[src/rtl/self_test_sort_tx.sv]
// Sorting self-test buffer: insertion-sorts up to DEPTH words by key, then dumps them
// in parallel or as serial frames. Define SELF_TEST_PARITY_EN to add an even-parity bit per frame.
module self_test_sort_tx #(
   parameter int DATA_W  = 32,
   parameter int DEPTH   = 4,
   parameter int KEY_LSB = 21,
   parameter int KEY_W   = 5,
   parameter int BIT_DIV = 4
) (
   input  logic                       clk,
   input  logic                       rst,
   input  logic                       f_layer,
   input  logic [DATA_W-1:0]          data_in,
   input  logic                       in_valid,
   output logic                       in_ready,
   input  logic                       flush,
   output logic [$clog2(DEPTH+1)-1:0] count,
   output logic                       sort_finish,
   output logic [DATA_W-1:0]          data_out,
   output logic                       out_valid,
   output logic                       tx_out,
   output logic                       tx_busy,
   output logic [2:0]                 dbg_state
);
   localparam int CNT_W = $clog2(DEPTH+1);
   localparam int IDX_W = $clog2(DEPTH);
   localparam int BIT_W = $clog2(DATA_W);
   localparam int DIV_W = (BIT_DIV > 1) ? $clog2(BIT_DIV) : 1;
   localparam logic [CNT_W-1:0] DEPTH_C  = CNT_W'(DEPTH);
   localparam logic [CNT_W-1:0] CNT_ONE  = CNT_W'(1);
   localparam logic [IDX_W-1:0] IDX_ONE  = IDX_W'(1);
   localparam logic [BIT_W-1:0] BIT_ONE  = BIT_W'(1);
   localparam logic [BIT_W-1:0] BIT_LAST = BIT_W'(DATA_W-1);
   localparam logic [DIV_W-1:0] DIV_ONE  = DIV_W'(1);
   localparam logic [DIV_W-1:0] DIV_LAST = DIV_W'(BIT_DIV-1);

   typedef enum logic [2:0] {
      ST_FILL, ST_DONE, ST_DUMP_PAR, ST_TX_START, ST_TX_DATA, ST_TX_PARITY, ST_TX_STOP
   } state_t;

   state_t            state_q, state_d;
   logic [CNT_W-1:0]  count_q, count_d;
   logic [DATA_W-1:0] mem_q [DEPTH];
   logic [DATA_W-1:0] mem_d [DEPTH];
   logic [DATA_W-1:0] ins_mem [DEPTH];
   logic [IDX_W-1:0]  idx_q, idx_d;
   logic [BIT_W-1:0]  bit_q, bit_d;
   logic [DIV_W-1:0]  div_q, div_d;
   logic [DATA_W-1:0] hold_q, hold_d;
   logic [CNT_W-1:0]  ins_pos, cnt_next;
   logic [DATA_W-1:0] out_word;
   logic              accept, div_end, last_word, tx_line;

   // Stable insertion: the new word lands after every held entry whose key is <= its key.
   always_comb begin
      ins_pos = '0;
      for (int i = 0; i < DEPTH; i++) begin
         if (CNT_W'(i) < count_q && mem_q[i][KEY_LSB +: KEY_W] <= data_in[KEY_LSB +: KEY_W])
            ins_pos = ins_pos + CNT_ONE;
      end
      for (int i = 0; i < DEPTH; i++) begin
         if (CNT_W'(i) < ins_pos)       ins_mem[i] = mem_q[i];
         else if (CNT_W'(i) == ins_pos) ins_mem[i] = data_in;
         else                           ins_mem[i] = mem_q[(i > 0) ? i-1 : 0];
      end
   end

   always_comb begin
      state_d     = state_q;
      count_d     = count_q;
      mem_d       = mem_q;
      idx_d       = idx_q;
      bit_d       = bit_q;
      div_d       = div_q;
      in_ready    = 1'b0;
      sort_finish = 1'b0;
      out_valid   = 1'b0;
      tx_busy     = 1'b0;
      tx_line     = 1'b1;
      accept      = 1'b0;
      cnt_next    = count_q;
      out_word    = mem_q[idx_q];
      div_end     = (div_q == DIV_LAST);
      last_word   = ((CNT_W'(idx_q) + CNT_ONE) == count_q);

      case (state_q)
         ST_FILL: begin
            in_ready = (count_q < DEPTH_C);
            accept   = in_valid & in_ready;
            if (accept) begin
               mem_d    = ins_mem;
               cnt_next = count_q + CNT_ONE;
            end
            count_d = cnt_next;
            idx_d   = '0;
            bit_d   = '0;
            div_d   = '0;
            if (cnt_next == DEPTH_C || (flush && cnt_next != '0)) state_d = ST_DONE;
         end
         ST_DONE: begin
            sort_finish = 1'b1;
            state_d     = f_layer ? ST_TX_START : ST_DUMP_PAR;
         end
         ST_DUMP_PAR: begin
            out_valid = 1'b1;
            if (last_word) begin
               state_d = ST_FILL;
               count_d = '0;
               idx_d   = '0;
            end else begin
               idx_d = idx_q + IDX_ONE;
            end
         end
         ST_TX_START: begin
            tx_busy   = 1'b1;
            tx_line   = 1'b0;
            out_valid = (div_q == '0);
            div_d     = div_end ? '0 : div_q + DIV_ONE;
            if (div_end) begin
               state_d = ST_TX_DATA;
               bit_d   = '0;
            end
         end
         ST_TX_DATA: begin
            tx_busy = 1'b1;
            tx_line = out_word[bit_q];
            div_d   = div_end ? '0 : div_q + DIV_ONE;
            if (div_end) begin
               if (bit_q == BIT_LAST) begin
`ifdef SELF_TEST_PARITY_EN
                  state_d = ST_TX_PARITY;
`else
                  state_d = ST_TX_STOP;
`endif
               end else begin
                  bit_d = bit_q + BIT_ONE;
               end
            end
         end
`ifdef SELF_TEST_PARITY_EN
         ST_TX_PARITY: begin
            tx_busy = 1'b1;
            tx_line = ^out_word;
            div_d   = div_end ? '0 : div_q + DIV_ONE;
            if (div_end) state_d = ST_TX_STOP;
         end
`endif
         ST_TX_STOP: begin
            tx_busy = 1'b1;
            tx_line = 1'b1;
            div_d   = div_end ? '0 : div_q + DIV_ONE;
            if (div_end) begin
               if (last_word) begin
                  state_d = ST_FILL;
                  count_d = '0;
                  idx_d   = '0;
               end else begin
                  state_d = ST_TX_START;
                  idx_d   = idx_q + IDX_ONE;
               end
            end
         end
         default: state_d = ST_FILL;
      endcase

      // data_out keeps the last presented word between valid cycles.
      hold_d = out_valid ? out_word : hold_q;
   end

   always_ff @(posedge clk or posedge rst) begin
      if (rst) begin
         state_q <= ST_FILL;
         count_q <= '0;
         idx_q   <= '0;
         bit_q   <= '0;
         div_q   <= '0;
         hold_q  <= '0;
         for (int i = 0; i < DEPTH; i++) mem_q[i] <= '0;
      end else begin
         state_q <= state_d;
         count_q <= count_d;
         idx_q   <= idx_d;
         bit_q   <= bit_d;
         div_q   <= div_d;
         hold_q  <= hold_d;
         mem_q   <= mem_d;
      end
   end

   assign count     = count_q;
   assign data_out  = out_valid ? out_word : hold_q;
   assign tx_out    = tx_line;
   assign dbg_state = state_q;
endmodule

[config.mk]
export PLATFORM = ihp-sg13g2
export DESIGN_NAME = self_test_sort_tx
export DESIGN_NICKNAME = d
export VERILOG_FILES = /design/src/rtl/self_test_sort_tx.sv
export SDC_FILE = /design/constraint.sdc
export NUM_CORES = 1
export LEC_CHECK = 0
export ABC_CLOCK_PERIOD_IN_PS = 4100
export BUFFER_PORTS_ARGS = -buffer_cell sg13g2_buf_2
export CORE_MARGIN = 20
export CORE_UTILIZATION = 55
export DETAILED_ROUTE_END_ITERATION = 7
export GPL_TIMING_DRIVEN = 1
export PLACE_DENSITY = 0.8
export SLEW_MARGIN = 40
export SYNTH_ARGS = -nofsm -noshare
export SYNTH_HDL_FRONTEND = slang
export SYNTH_SLANG_ARGS = --single-unit
[constraint.sdc]
create_clock -name clk -period 4.1 [get_ports clk]
set_input_delay 0.82 -clock clk [delete_from_list [all_inputs] [get_ports clk]]
set_output_delay 0.82 -clock clk [all_outputs]
set_load 0.01 [all_outputs]
==> impl_metrics.tcl <==
set metrics [dict create \
    status "complete, but fails checks" \
    violations "fanout limit" \
    critPathSlowestCell "buf_1" \
    wl_metal2_um 19600 \
    setup_tns_ns 0 \
    final_net_count 1218 \
    cts_tree "done" \
    initial_utilization_pct 56.0 \
    drive_gt1_share_pct 11.1 \
    hpwl_um 29400 \
    die_w_um 224 \
    rsz0062_at_grt "no" \
    dp_slack_ns 0.915 \
    dr_wl_metal3_um 17500 \
    ir_drop_mv 2.17 \
    crit_buf_inv 2 \
    ys_types 32 \
    tightestPinTransition_ns 0.647 \
    intPower_mw 3.48 \
    critPathKind "reg2out" \
    worstPathRequired_ns 3.28 \
    routed.top_layer "Metal5" \
    path_common_cell "mux4_1" \
    grt_pass1_wl_um 61500 \
    p_leak_nw 924 \
    synthFlopType "dfrbpq_1" \
    cts_buffer_depth 3 \
    syn_to_final_growth_pct 12.5 \
    synth.ff_latch_count 175 \
    power.density_nw_per_um2 197 \
    wl_per_cell_um 32.8 \
    via_per_inst 7.29 \
    clk_pin_slew_worst_paths_ns 0.03 \
    setup.worst_path.start_class "flip-flop" \
    cap_violations 0 \
    overflow 0 \
    dieArea_sq_um 50300 \
    switching_power_uw 655 \
    antenna_left 0 \
    clock_power_share_pct 42.0 \
    grt_pass1_vias 8648 \
    finalSetupViolCount 0 \
    seq_area_frac_synth_pct 45.9 \
    skew_ns 0.0205 \
    htree_levels 5 \
    syn_avg_cell_area_sq_um 18.3 \
    fanout_violations 1 \
    core_area_sq_um 33400 \
    drc 0 \
    cts.sinks 175 \
    slew_viol_final 0 \
    cts_buffers 49 \
    sequentialPowerShare_pct 54.6 \
    cp_max_fo 8 \
    ys_warn_count 1 \
    syn-num-nets 1059 \
    yosys-top-cells-count "175 x dfrbpq_1, 132 x mux2_1, 76 x buf_1" \
    clk_latency_ns 0.38 \
    crit_arrival_ns 2.24 \
    track_usage_pct 10.4 \
    combPwrFrac_pct 3.5 \
    worstSetupEndpointType "output port" \
    synth.most_common_cell "dfrbpq_1" \
    antenna_found_initial 0 \
    max_freq_ghz 0.327 \
    setup_slack_ns 1.04 \
    cp_top_family "multiplexers" \
    taps 0 \
    place.gp.congestion 0.535 \
    vias 8707 \
    die-height_um 224 \
    antenna_cells 0 \
    synth_cells 1022 \
    slowest_delay_ns 0.40 \
    fin_crit_ns 3.06 \
    cts-hold-fix-buffers 0 \
    cts_root_buffer "buf_8" \
    netSwitchingFraction_pct 15.8 \
    ios 80 \
    drtPass1Iterations 4 \
    ctsResizeCount 0 \
    hold_viol 0 \
    syn-cell-area_sq_um 18700 \
    wl_metal4_um 2010 \
    hold_class "reg2reg" \
    synth_top_area_share_pct 45.9 \
    yosysTopAreaCell "dfrbpq_1" \
    netlist_top_cells_area "dfrbpq_1 46%, mux2_1 13%, mux4_1 8.2%" \
    grt_max_degree 17 \
    post-route-period-util_pct 74.6 \
    fp-row-count 48 \
    first_iter_violations 681 \
    cp_cell_sequence "buf_1 -> mux4_1 -> mux4_1 -> a22oi_1 -> and3_1 -> a21o_1 -> a221oi_1 -> buf_2" \
    io_buffer_count 79 \
    slew_headroom_pct 74.2 \
    wl_um 39200 \
    cts_setup_buffers 0 \
]
final cells by class:
class	instances	area, sq um
repair buffers	214	1710
inverters	67	365
flip-flops and latches	175	8570
clock inverters	15	81.6
multi-input cells	674	8780
fillers	1566	12300
clock buffers	49	1500
worst register-to-register path, stage by stage, from the launching register on:
cell and delay, ns:
dfrbpq_1 0.27, nand3b_1 0.15, nand3_1 0.10, a21oi_1 0.11, nor4_2 0.31, xnor2_1 0.16
buf_1 0.17, a221oi_1 0.36, buf_1 0.23, buf_1 0.20, buf_1 0.19, o21ai_1 0.09
o21ai_1 0.09
path summary, 6_finish.rpt:
path / startpoint / to / slack, ns / depth (start not counted)
max: idx_q[0]$_DFFE_PP0P_ / tx_out / 1.04 / 8
min: mem_q[112]$_DFFE_PP0P_ / mem_q[112]$_DFFE_PP0P_ / 0.30 / 2
max reg2reg: mem_q[85]$_DFFE_PP0P_ / mem_q[33]$_DFFE_PP0P_ / 1.54 / 12
min reg2reg: mem_q[112]$_DFFE_PP0P_ / mem_q[112]$_DFFE_PP0P_ / 0.30 / 2
max in group asynchronous: rst / mem_q[43]$_DFFE_PP0P_ / 2.39 / 6
min in group asynchronous: rst / mem_q[119]$_DFFE_PP0P_ / 0.87 / 3
logic make-up after synthesis:
kind of cell / count (synthesis) / share of synthesized area (%)
buffers and inverters: 173 / 7.09
flip-flops: 175 / 45.9
XOR/XNOR: 4 / 0.311
AO/OA/AOI/OAI: 181 / 10.3
multiplexers: 172 / 21.0
AND/OR/NAND/NOR: 317 / 15.4
layout by cell type (no fill, tap or decap), types with 2 or more instances in the layout:
cell type,n
a21oi_1,38
buf_1,132
nand2b_1,35
and3_1,3
xnor2_1,2
dfrbpq_1,175
nand2_1,44
mux2_1,132
and4_1,13
a21o_1,4
inv_1,82
xor2_1,2
nand4_1,10
or4_1,3
nand3_1,52
nor2b_1,10
buf_16,16
buf_2,81
and2_1,6
mux4_1,40
o21ai_1,73
nand3b_1,4
a22oi_1,23
buf_8,33
nor3_1,40
a221oi_1,43
nor2_1,68
or2_1,2
nor4_1,24
routing by layer:
layer | global-route usage, % | up-vias
Metal1 | - | 4220
Metal4 | 0.174 | 10
Metal3 | 16.2 | 368
Metal2 | 26.1 | 4109
Metal5 | 0 | -
state kept, by name, summed over array words and instances (netlist names):
name	count
dbg_state	3
idx_q	2
mem_q	128
div_q	2
count	3
bit_q	5
hold_q	32
per-stage QoR:
step	area [sq um]	total power [mW]	hold WS, ns	cells	util (%)
3_3_place_gp	19400	2.41	0.286	1130	58.2
5_1_grt	21000	4.23	0.317	1194	63.0
6_report	21000	4.14	0.298	1194	63.0
3_5_place_dp	19400	2.42	0.290	1130	58.2
4_1_cts	21000	4.14	0.298	1194	63.0
2_1_floorplan	18700	2.40	0.273	1022	-
power by group through the flow:
stage / Clock (mW) / Combinational [mW] / Sequential (mW)
after global routing: 1.82 / 0.156 / 2.26
after floorplan: 0 / 0.102 / 2.30
final: 1.74 / 0.144 / 2.26
after global placement: 0 / 0.138 / 2.28
after CTS: 1.74 / 0.142 / 2.26
after detailed placement: 0 / 0.141 / 2.28
(Power assumes the default switching activity.)
